===== config.mk =====
export PLATFORM = asap7
export DESIGN_NAME = pc_sequencer
export DESIGN_NICKNAME = d
export VERILOG_FILES = /design/src/rtl/pc_sequencer.sv
export SDC_FILE = /design/constraint.sdc
export NUM_CORES = 1
export LEC_CHECK = 0
export CORE_UTILIZATION = 48
export CORNER = TC
export CTS_BUF_LIST = BUFx8_ASAP7_75t_R
export DETAILED_ROUTE_END_ITERATION = 16
export DONT_BUFFER_PORTS = 1
export PLACE_DENSITY_LB_ADDON = 0.15
export SYNTH_ARGS = -nofsm -noshare
export SYNTH_HDL_FRONTEND = slang
export SYNTH_SLANG_ARGS = --single-unit

===== constraint.sdc =====
# times in ps, capacitances in fF
create_clock -name clk -period 350 [get_ports clk]
set_clock_uncertainty 5 [all_clocks]
set_input_delay 17.5 -clock clk [delete_from_list [all_inputs] [get_ports clk]]
set_output_delay 17.5 -clock clk [all_outputs]
set_load 2 [all_outputs]

===== src/rtl/pc_sequencer.sv =====
// Next-PC unit: PC register, next-PC selection, stall, exception redirect,
// target-alignment check and a circular return-address stack.
module pc_sequencer #(
  parameter int               WIDTH        = 32,
  parameter logic [WIDTH-1:0] RESET_VECTOR = '0,
  parameter logic [WIDTH-1:0] EXC_VECTOR   = WIDTH'(32'h0000_0180),
  parameter int               RAS_DEPTH    = 4
) (
  input  logic                           clk,
  input  logic                           rst_n,
  input  logic                           stall,
  input  logic [2:0]                     select,
  input  logic [WIDTH-1:0]               branchAddr,
  input  logic [WIDTH-1:0]               jumpAddr,
  input  logic [WIDTH-1:0]               ReadData1,
  input  logic                           exc_req,
  output logic [WIDTH-1:0]               pc,
  output logic [WIDTH-1:0]               pc4,
  output logic [WIDTH-1:0]               epc,
  output logic                           exc_taken,
  output logic                           misaligned,
  output logic                           illegal_sel,
  output logic [$clog2(RAS_DEPTH+1)-1:0] ras_count
);

  localparam int PTRW = $clog2(RAS_DEPTH);
  localparam int CW   = $clog2(RAS_DEPTH+1);

  logic [WIDTH-1:0] pc_q, epc_q, nextPc_d, rasTop;
  logic [WIDTH-1:0] ras_q [RAS_DEPTH];
  logic [PTRW-1:0]  ptr_q;
  logic [CW-1:0]    rasCount_q;
  logic             excTaken_q, misaligned_q, illegalSel_q;
  logic             push_d, pop_d, illegal_d, misTarget_d;

  assign pc4    = pc_q + WIDTH'(4);
  assign rasTop = ras_q[ptr_q - PTRW'(1)];

  always_comb begin
    nextPc_d  = pc4;
    push_d    = 1'b0;
    pop_d     = 1'b0;
    illegal_d = 1'b0;
    case (select)
      3'b000: nextPc_d = pc4;
      3'b001: nextPc_d = branchAddr;
      3'b010: nextPc_d = jumpAddr;
      3'b011: nextPc_d = ReadData1;
      3'b100: begin
        nextPc_d = jumpAddr;
        push_d   = 1'b1;
      end
      3'b101: begin
        // An empty stack falls back to the register target without popping.
        if (rasCount_q != '0) begin
          nextPc_d = rasTop;
          pop_d    = 1'b1;
        end else begin
          nextPc_d = ReadData1;
        end
      end
      default: illegal_d = 1'b1;
    endcase
    misTarget_d = (nextPc_d[1:0] != 2'b00);
  end

  always_ff @(posedge clk or negedge rst_n) begin
    if (!rst_n) begin
      pc_q         <= RESET_VECTOR;
      epc_q        <= '0;
      excTaken_q   <= 1'b0;
      misaligned_q <= 1'b0;
      illegalSel_q <= 1'b0;
      ptr_q        <= '0;
      rasCount_q   <= '0;
      for (int i = 0; i < RAS_DEPTH; i++) ras_q[i] <= '0;
    end else begin
      excTaken_q   <= 1'b0;
      misaligned_q <= 1'b0;
      illegalSel_q <= 1'b0;
      if (!stall) begin
        illegalSel_q <= illegal_d;
        if (exc_req) begin
          pc_q       <= EXC_VECTOR;
          epc_q      <= pc_q;
          excTaken_q <= 1'b1;
        end else if (misTarget_d) begin
          pc_q         <= EXC_VECTOR;
          epc_q        <= nextPc_d;
          excTaken_q   <= 1'b1;
          misaligned_q <= 1'b1;
        end else begin
          pc_q <= nextPc_d;
          // Overflow overwrites the oldest entry; the count just saturates.
          if (push_d) begin
            ras_q[ptr_q] <= pc4;
            ptr_q        <= ptr_q + PTRW'(1);
            if (rasCount_q != CW'(RAS_DEPTH)) rasCount_q <= rasCount_q + CW'(1);
          end else if (pop_d) begin
            ptr_q      <= ptr_q - PTRW'(1);
            rasCount_q <= rasCount_q - CW'(1);
          end
        end
      end
    end
  end

  assign pc          = pc_q;
  assign epc         = epc_q;
  assign exc_taken   = excTaken_q;
  assign misaligned  = misaligned_q;
  assign illegal_sel = illegalSel_q;
  assign ras_count   = rasCount_q;

endmodule

==> flow_summary.ini, run 1 <==
[job]
cap_violations = 0

[clock_tree]
clkLatencyLatePin_ps = 70
cts_htree_levels = 4
clk_pin_slew_ps = 22
cts_root_buf = BUFx8
cts_tree = done
clkSinkCount = 190
cts_buffers = 17
cts_buffer_depth = 2

[worst_setup_path]
critPathRequiredTime_ps = 328
critPathKind = reg2out
start_kind = register
critPathArrivalTime_ps = 341
worstPathMaxFanout = 7
critPathCaptureType = output pin

[logic_synthesis]
avgSynthCellArea_um2 = 0.139
synthAdderAreaFrac_pct = 0
synthFlopType = DFFASRHQNx1
synth-compound-area-share_pct = 28.0
synthTopCellsByArea = DFFASRHQNx1, AO21x1, OA211x2
syn_area_um2 = 166
synth_top_area_share_pct = 43.4
synthXorXnorAreaFrac_pct = 2.13
synth_comb_area_leader = compound AO/OA/AOI/OAI gates
ys_seq_area_share_pct = 43.4
ys_seq_elements = 190
synth.distinct_cells = 38
ys_async_sr_fraction_pct = 100
synth-simple-area-share_pct = 18.2
syn-instance-count = 1198
yosys_warnings = 1
yosys.area.top_type = DFFASRHQNx1

[floorplan]
coreArea_um2 = 340
dieArea_um2 = 424
row_count = 68
start_util_pct = 48.8
io_pins = 205
die_w_um = 20.6
die_h_um = 20.6

[sta]
fmax_mhz = 2750
fin_crit_ps = 363
period_share_pct = 104
fin_ws_ps = -13.1
setup_violations = 14
rsz0062_at_grt = yes
drv_slew = 0
fin_hold_ws_ps = 2.15
worst_slew_pin_slew_ps = 199
slew_headroom_pct = 37.7
finalHoldViolCount = 0

[global_route]
grt_pass1_wl_mm = 6.61
grt_max_degree = 185
grt_usage_pct = 12.5
overflow = 0
grt_pass1_vias = 11167

[route]
vias = 13149
drc_errors = 0
drt_iter0_drc = 399
wl_per_cell_um = 2.78
final_antenna_net_count = 0
drt-total-wl_mm = 4.52
via_per_inst = 8.09
detail_route.first_pass.iterations = 4

[placed_design]
io_buffers = 0
place_ws_ps = 20.2
finalWeightedCongestion = 0.599
dpl.cell_count = 1497
hpwlAfterDp_mm = 3.12

[cells_and_area]
area_growth_pct = 16.4
final_cells = 1626
antenna_cells = 0
nets = 1580
layout-drive-gt1-share_pct = 30.1
final_util_pct = 56.8

[power_and_ir_drop]
p_leak_uw = 0.145
vdd_drop_max_mv = 4.10
total_power_uw = 2500
power_density_nw_per_um2 = 13000

[outcome]
status = complete, but fails checks
violations = setup timing

[min_path]
hold_class = in2reg
cell families after synthesis:
group / count (synthesis)
other cells: 2
xor+xnor: 22
flops: 190
compound gates: 414
simple gates: 333
buf+inv: 237
synth_stat cells (12+ instances only):
cell         number
DFFASRHQNx1     190
OR2x2            22
BUFx2            94
OR4x1            14
OR3x1            46
AO32x1           42
OA211x2          79
OA21x2           66
AND2x2           34
AND3x1           19
NAND2x1         100
INVx1           134
AO21x1          136
AO221x1          12
NOR2x1           72
OAI21x1          16
XNOR2x2          20
OAI22x1          17
path summary, 6_finish.rpt:
| kind | cells past startpoint | slack [ps] | from | to |
|---|---|---|---|---|
| worst min-delay path | 4 | 2 | branchAddr[16] | epc[16] |
| worst max-delay path | 6 | -13 | pc[12] | pc4[27] |
| max in group asynchronous | 6 | 225 | rst_n | ras_q[41] |
| worst max register to register | 8 | 2 | pc[2] | pc[31] |
| min in group asynchronous | 5 | 4 | rst_n | pc[22] |
| worst min register to register | 1 | 51 | epc[19] | epc[19] |
sequential cells by signal (all words and copies together), names as in the netlist:
| register | flops |
|---|---|
| epc | 32 |
| ras_count | 3 |
| misaligned | 1 |
| exc_taken | 1 |
| illegal_sel | 1 |
| ras_q | 120 |
| pc | 30 |
| ptr_q | 2 |
per-stage QoR:
stage	TNS (ps)	instance area [um^2]
2_1_floorplan	0	174
3_3_place_gp	0	178
3_5_place_dp	0	178
4_1_cts	-93.0	191
5_1_grt	-260	193
6_report	-102	193
power breakdown:
group	internal, uW	switching, uW
clock network	192	268
registers	840	141
logic	545	518
total	1580	926
critical path, stage by stage (launching register included):
cell and delay, ps:
DFFASRHQNx1 63, BUFx6f 26, OR3x1 42, OR4x1 48, OA31x2 29, NOR2x1 31
BUFx3 32
repair_timing:
item | 4_1_cts | 5_1_grt
hold endpoints to repair | 254 | 30
hold buffers | 55 | 5
setup endpoints to repair | 17 | 28
pin swaps | 20 | 23
setup buffers | 26 | 9
layout by cell type (no fill, tap or decap), types with 4 or more instances in the layout:
cell | synthesis | routed
AOI21x1 | 10 | 10
AO222x2 | 9 | 9
OAI22x1 | 17 | 17
BUFx3 | 7 | 86
OR3x1 | 46 | 46
INVx1 | 134 | 133
AO21x1 | 136 | 136
OR2x2 | 22 | 21
AOI211x1 | 11 | 11
OAI21x1 | 16 | 16
AND2x2 | 34 | 30
AND2x4 | 0 | 4
AND4x1 | 9 | 9
OA22x2 | 4 | 4
BUFx2 | 94 | 58
XNOR2x2 | 20 | 20
AO221x1 | 12 | 12
TIEHIx1 | 1 | 190
AOI221x1 | 5 | 5
OA211x2 | 79 | 79
OA21x2 | 66 | 66
TIELOx1 | 1 | 4
BUFx6f | 2 | 23
NOR2x1 | 72 | 71
AO32x1 | 42 | 42
OR5x1 | 9 | 9
BUFx8 | 0 | 18
AND3x1 | 19 | 18
NAND2x1 | 100 | 99
OR4x1 | 14 | 14
DFFASRHQNx1 | 190 | 190
per-layer routing:
layer / routed length (um) / track usage [%]
M7: 4 / 0.0922
M6: 2 / 0.0441
M5: 227 / 4.40
M4: 641 / 3.72
M3: 2020 / 22.7
M2: 1630 / 31.1
area by class of cell:
class,count,area [um^2]
inverter,134,5.89
multi-input combinational,769,80.8
tie,194,8.49
sequential,190,72.0
timing repair buffer,171,16.4
fill,1808,147
clock inverter,15,2.62
clock buffer,17,2.97
tap,136,3.97
Power figures use the tool's default switching activity.
==> run 2: changes to the inputs <==
CTS_BUF_LIST = default   (was BUFx8_ASAP7_75t_R)
TNS_END_PERCENT = 1   (was default)
==> run 2 against run 1 <==
Non-clock buffer count is 67 higher. Clock power is 12% higher. Clock-buffer cell count grew 2. Largest cell class unchanged. Utilization up 1.4 points. Wire length is 2.0% higher. Setup slack got worse by 22 ps. The flow still finishes with violations (setup timing). Design area grew 2.5%. Register-to-register slack got worse by 14 ps. Global-route usage up 0.32 points. Die area did not move.
==> flow_summary.ini, run 2 (same netlist as run 1, synthesis figures left out) <==
[clock_tree]
clk_pin_slew_ps = 21
cts_htree_levels = 4
cts_root_buf = BUFx4
cts_buffers = 17
clkSinkCount = 190
cts_buffer_depth = 2
clkLatencyLatePin_ps = 88
cts_tree = done

[cells_and_area]
antenna_cells = 0
area_growth_pct = 19.2
final_util_pct = 58.2
final_cell_mix = DFFASRHQNx1, TIEHIx1, BUFx2
regMostFlops = ras_q
nets = 1647
largest_register_ffs = 120
layout-drive-gt1-share_pct = 33.2

[route]
top_layer = M7
wl_m4_um = 693
wl_per_cell_um = 2.73
drt_iter0_drc = 459
wl_m2_mm = 1.61
via_per_inst = 8.01
wl_m3_mm = 2.10
drc_errors = 0
vias = 13568
drt-total-wl_mm = 4.61
final_antenna_net_count = 0
detail_route.first_pass.iterations = 4

[floorplan]
io_pins = 205
dieArea_um2 = 424
start_util_pct = 48.8
row_count = 68
die_w_um = 20.6
die_h_um = 20.6
coreArea_um2 = 340

[worst_setup_path]
critPathKind = reg2out
r2r-end = pc[10]
start_kind = register
crit_path_start = pc[5]
worstPathMaxFanout = 4
critPathArrivalTime_ps = 363
r2r-start = pc[3]
critPathCaptureType = output pin
r2r_slack_ps = -12
reg2regPathDepth = 10
critPathRequiredTime_ps = 328

[global_route]
grt_usage_pct = 12.8
grt_max_degree = 108
overflow = 0
grt_pass1_vias = 11574
grt_pass1_wl_mm = 6.81

[sta]
fmax_mhz = 2590
fin_crit_ps = 385
period_share_pct = 110
worst_slew_pin_slew_ps = 276
rsz0062_at_grt = yes
fin_ws_ps = -35.5
setup_violations = 25
slew_headroom_pct = 13.8
drv_slew = 0
finalHoldViolCount = 0

[power_and_ir_drop]
p_leak_uw = 0.149
vdd_drop_max_mv = 4.49
power_density_nw_per_um2 = 13100
total_power_uw = 2590

[min_path]
hold_class = in2async

[outcome]
status = complete, but fails checks
violations = setup timing

[placed_design]
finalWeightedCongestion = 0.599
io_buffers = 0
hpwlAfterDp_mm = 3.12

[job]
cap_violations = 0
## run 2: cell count changes in the layout (fill, tap and decap cells not counted), sizes merged
cell  previous run  this run
BUF            188       257
INV            144       142
## run 2: worst max path at each step
stage | endpoint | slack (ps) | cells after the start
CTS | pc4[30] | -36 | 7
global route | pc4[30] | -43 | 7
detailed placement | epc[24] | 20 | 7
finish | pc4[30] | -35 | 7
global placement | epc[24] | 24 | 7
floorplan | ras_q[99] | 4 | 8
## run 2: timing repair
item,4_1_cts,5_1_grt
gates cloned,0,0
endpoints found under the hold margin,265,2
endpoints found under the setup margin,21,41
hold buffers,140,2
pin swaps,21,14
setup buffers,21,1
## run 2: cell type report
class,count,area [um^2]
Timing Repair Buffer,238,20.5
Tie cell,194,8.49
Clock buffer,19,3.65
Tap cell,136,3.97
Multi-Input combinational cell,769,80.8
Sequential cell,190,72.0
Clock inverter,13,2.52
Inverter,134,5.89
Fill cell,1793,142
## run 2: critical path, cell delays in order (launching register included)
cell and delay, ps:
DFFASRHQNx1 65, OR5x1 68, NOR2x2 24, BUFx6f 22, NAND2x2 10, OR3x1 38
AND2x4 26, BUFx6f 19
## run 2: power by group
part	internal (uW)	switching, uW
Sequential	842	141
Combinational	562	527
Clock	240	275
## run 2: metrics by stage
stage / setup WS (ps) / TNS (ps) / cell area, um^2 / cells / hold slack [ps]
after global routing: -42.9 / -749 / 198 / 1693 / 0.442
after floorplan: 4.31 / 0 / 174 / 1390 / -8.66
after detailed placement: 20.2 / 0 / 178 / 1497 / -3.94
after CTS: -35.7 / -540 / 197 / 1690 / 0.279
final: -35.5 / -539 / 198 / 1693 / 3.30
after global placement: 23.7 / 0 / 178 / 1497 / -4.96
## run 2: per-layer routing
layer,global-route usage (%),vias to the layer above
M7,0.0922,-
M6,0.0441,4
M5,3.88,2
M4,3.85,211
M3,24.0,1233
M2,31.6,7425
M1,-,4693
==> run 3: changes to the inputs <==
ABC_AREA = 1   (was default)
==> run 3 against run 2 <==
The flow still finishes with violations (setup timing). Synthesized cell count increased by 27%. Combinational power increased by 24%. Setup slack improved by 4.4 ps. Area after synthesis increased by 20%. Die area up 18%. Non-clock buffer count is 111 higher. Sequential power is 5.3% lower. First-iteration DRC count is 28% lower. Final cell count up 26%. Global-route usage decreased by 0.71 points. Utilization rose by 0.19 points. Critical path depth grew 2. Largest power group unchanged. Highest routed layer is now M5.
==> flow_summary.ini, run 3 <==
[route]
drt_iter0_drc = 329
vias = 15201
drc_errors = 0
via_per_inst = 7.13
detail_route.first_pass.iterations = 4
final_antenna_net_count = 0
drt-total-wl_mm = 5.01
wl_per_cell_um = 2.35

[logic_synthesis]
ys_seq_elements = 190
synthFlopType = DFFASRHQNx1
ys_seq_area_share_pct = 36.3
yosys.area.top_type = DFFASRHQNx1
ys_async_sr_fraction_pct = 100
yosys_warnings = 1
synth.distinct_cells = 37
syn_area_um2 = 198
yosysMostFrequentCell = INVx1
syn-instance-count = 1517
synthTopCellsByArea = DFFASRHQNx1, NAND2x1, NAND3x1
synth_common_cells = INVx1, NAND2x1, DFFASRHQNx1
avgSynthCellArea_um2 = 0.131
synth_top_area_share_pct = 36.3

[floorplan]
start_util_pct = 48.3
die_h_um = 22.3
row_count = 75
dieArea_um2 = 499
io_pins = 205
coreArea_um2 = 411
die_w_um = 22.3

[global_route]
overflow = 0
grt_pass1_vias = 13575
grt_max_degree = 111
grt_usage_pct = 12.1
grt_pass1_wl_mm = 7.63

[min_path]
hp-start = ReadData1[6]
holdPathStages = 7
hold_class = in2reg
min_to = epc[6]

[placed_design]
hpwlAfterDp_mm = 3.44
io_buffers = 0
placed_area_um2 = 210
finalWeightedCongestion = 0.599

[cells_and_area]
fillCellCount = 2125
area_growth_pct = 20.9
layout_commonest_cell = INVx1
regArea_um2 = 72.0
final_cell_mix = INVx1, BUFx2, NAND2x1
layout-drive-gt1-share_pct = 24.6
nets = 2071
final_area_um2 = 240
regMostFlops = ras_q
multiInputGateArea_um2 = 109
final_util_pct = 58.4
antenna_cells = 0
largest_register_ffs = 120

[sta]
finalHoldViolCount = 0
slew_headroom_pct = 5.25
rsz0062_at_grt = yes
fmax_mhz = 2620
fin_crit_ps = 381
setup_violations = 115
worst_slew_pin_slew_ps = 303
fin_ws_ps = -31.0
drv_slew = 0
period_share_pct = 109

[outcome]
status = complete, but fails checks
violations = setup timing

[clock_tree]
cts_tree = done
cts_buffer_depth = 2
clk_pin_slew_ps = 18
clkLatencyLatePin_ps = 91
clkSinkCount = 190
cts_buffers = 17
cts_htree_levels = 4
cts_root_buf = BUFx4

[power_and_ir_drop]
power_density_nw_per_um2 = 11700
vdd_drop_max_mv = 9.76
p_leak_uw = 0.184

[worst_setup_path]
critPathArrivalTime_ps = 359
critPathKind = reg2out
r2r-start = ras_count[1]
start_kind = register
worstPathMaxFanout = 4
critPathCaptureType = output pin
critPathRequiredTime_ps = 328
r2r-end = ras_q[77]
r2r_slack_ps = -14
reg2regPathDepth = 10

[job]
cap_violations = 0
run 3: changes by cell type in the layout (fill, tap and decap cells not counted), sizes merged, moves of 42 or more:
cell | previous run | this run
AO22 | 1 | 53
AO32 | 42 | 0
AOI21 | 10 | 88
BUF | 257 | 375
INV | 142 | 243
NAND2 | 100 | 233
NAND3 | 2 | 111
NOR2 | 72 | 154
OA21 | 66 | 7
OA211 | 79 | 0
OAI21 | 16 | 81
OR3 | 46 | 2
run 3: final cells by class:
| class | instances | area share [%] |
|---|---|---|
| clock buffers | 26 | 2.01 |
| clock inverters | 6 | 0.225 |
| inverters | 237 | 4.43 |
| multi-input cells | 979 | 45.3 |
| flip-flops and latches | 190 | 30.0 |
| well taps | 150 | 1.82 |
| tie cells | 194 | 3.54 |
| repair buffers | 349 | 12.6 |
run 3: layer usage:
layer | up-vias | share of wire, % | routed length, um | global-route usage [%]
M7 | - | 0 | 0 | 0
M6 | 0 | 0 | 0 | 0
M5 | 0 | 3.0 | 148 | 2.66
M4 | 143 | 9.8 | 491 | 3.56
M3 | 916 | 51 | 2570 | 25.3
M2 | 8562 | 36 | 1810 | 27.6
M1 | 5580 | - | - | -
run 3: how the worst max path moves through the flow:
stage | from | to | slack, ps | cells after the start
6_report | pc[8] | pc4[30] | -31 | 9
5_1_grt | pc[7] | pc4[18] | -44 | 9
4_1_cts | pc[5] | pc4[25] | -31 | 9
3_5_place_dp | ras_count[1] | ras_q[115] | -4 | 9
3_3_place_gp | ras_count[1] | ras_q[83] | 2 | 9
2_1_floorplan | pc[2] | epc[25] | 6 | 10
run 3: kinds of logic (layout without fill, tap and decap cells):
logic type	count (synthesis)	in the layout	synth area share, %
xor+xnor	15	15	1.21
other cells	2	194	0.0441
compound gates	383	383	22.3
buf+inv	346	618	10.1
simple gates	581	581	30.1
flops	190	190	36.3
run 3: through the flow:
step / hold WS (ps) / setup TNS, ps / total power (uW) / cells / setup WS [ps]
2_1_floorplan: -8.66 / 0 / 2010 / 1709 / 6.42
3_3_place_gp: 6.06 / 0 / 2140 / 1824 / 2.38
3_5_place_dp: 5.81 / -40.6 / 2160 / 1824 / -4.28
4_1_cts: 0.159 / -969 / 2810 / 2125 / -31.4
5_1_grt: 0.503 / -2109 / 2920 / 2131 / -44.3
6_report: 4.53 / -965 / 2810 / 2131 / -31.0
run 3: timing repair:
item	4_1_cts	5_1_grt
setup buffers	53	4
cloned	0	0
hold buffers	217	2
endpoints found under the hold margin	259	3
endpoints found under the setup margin	84	193
pin swaps	45	61
run 3: critical path: stages, from the launching register on:
cell	delay, ps
DFFASRHQNx1	67
BUFx3	24
NOR2x1	12
NAND2x1	22
NOR2x2	27
NAND2x2	28
BUFx3	24
OAI21x1	16
NAND2x2	20
BUFx3	22
run 3: power by group:
part	leakage (uW)	switching [uW]	internal, uW
Clock	0.00768	249	288
Combinational	0.143	835	511
Sequential	0.0334	98.0	833
Total	0.184	1180	1630
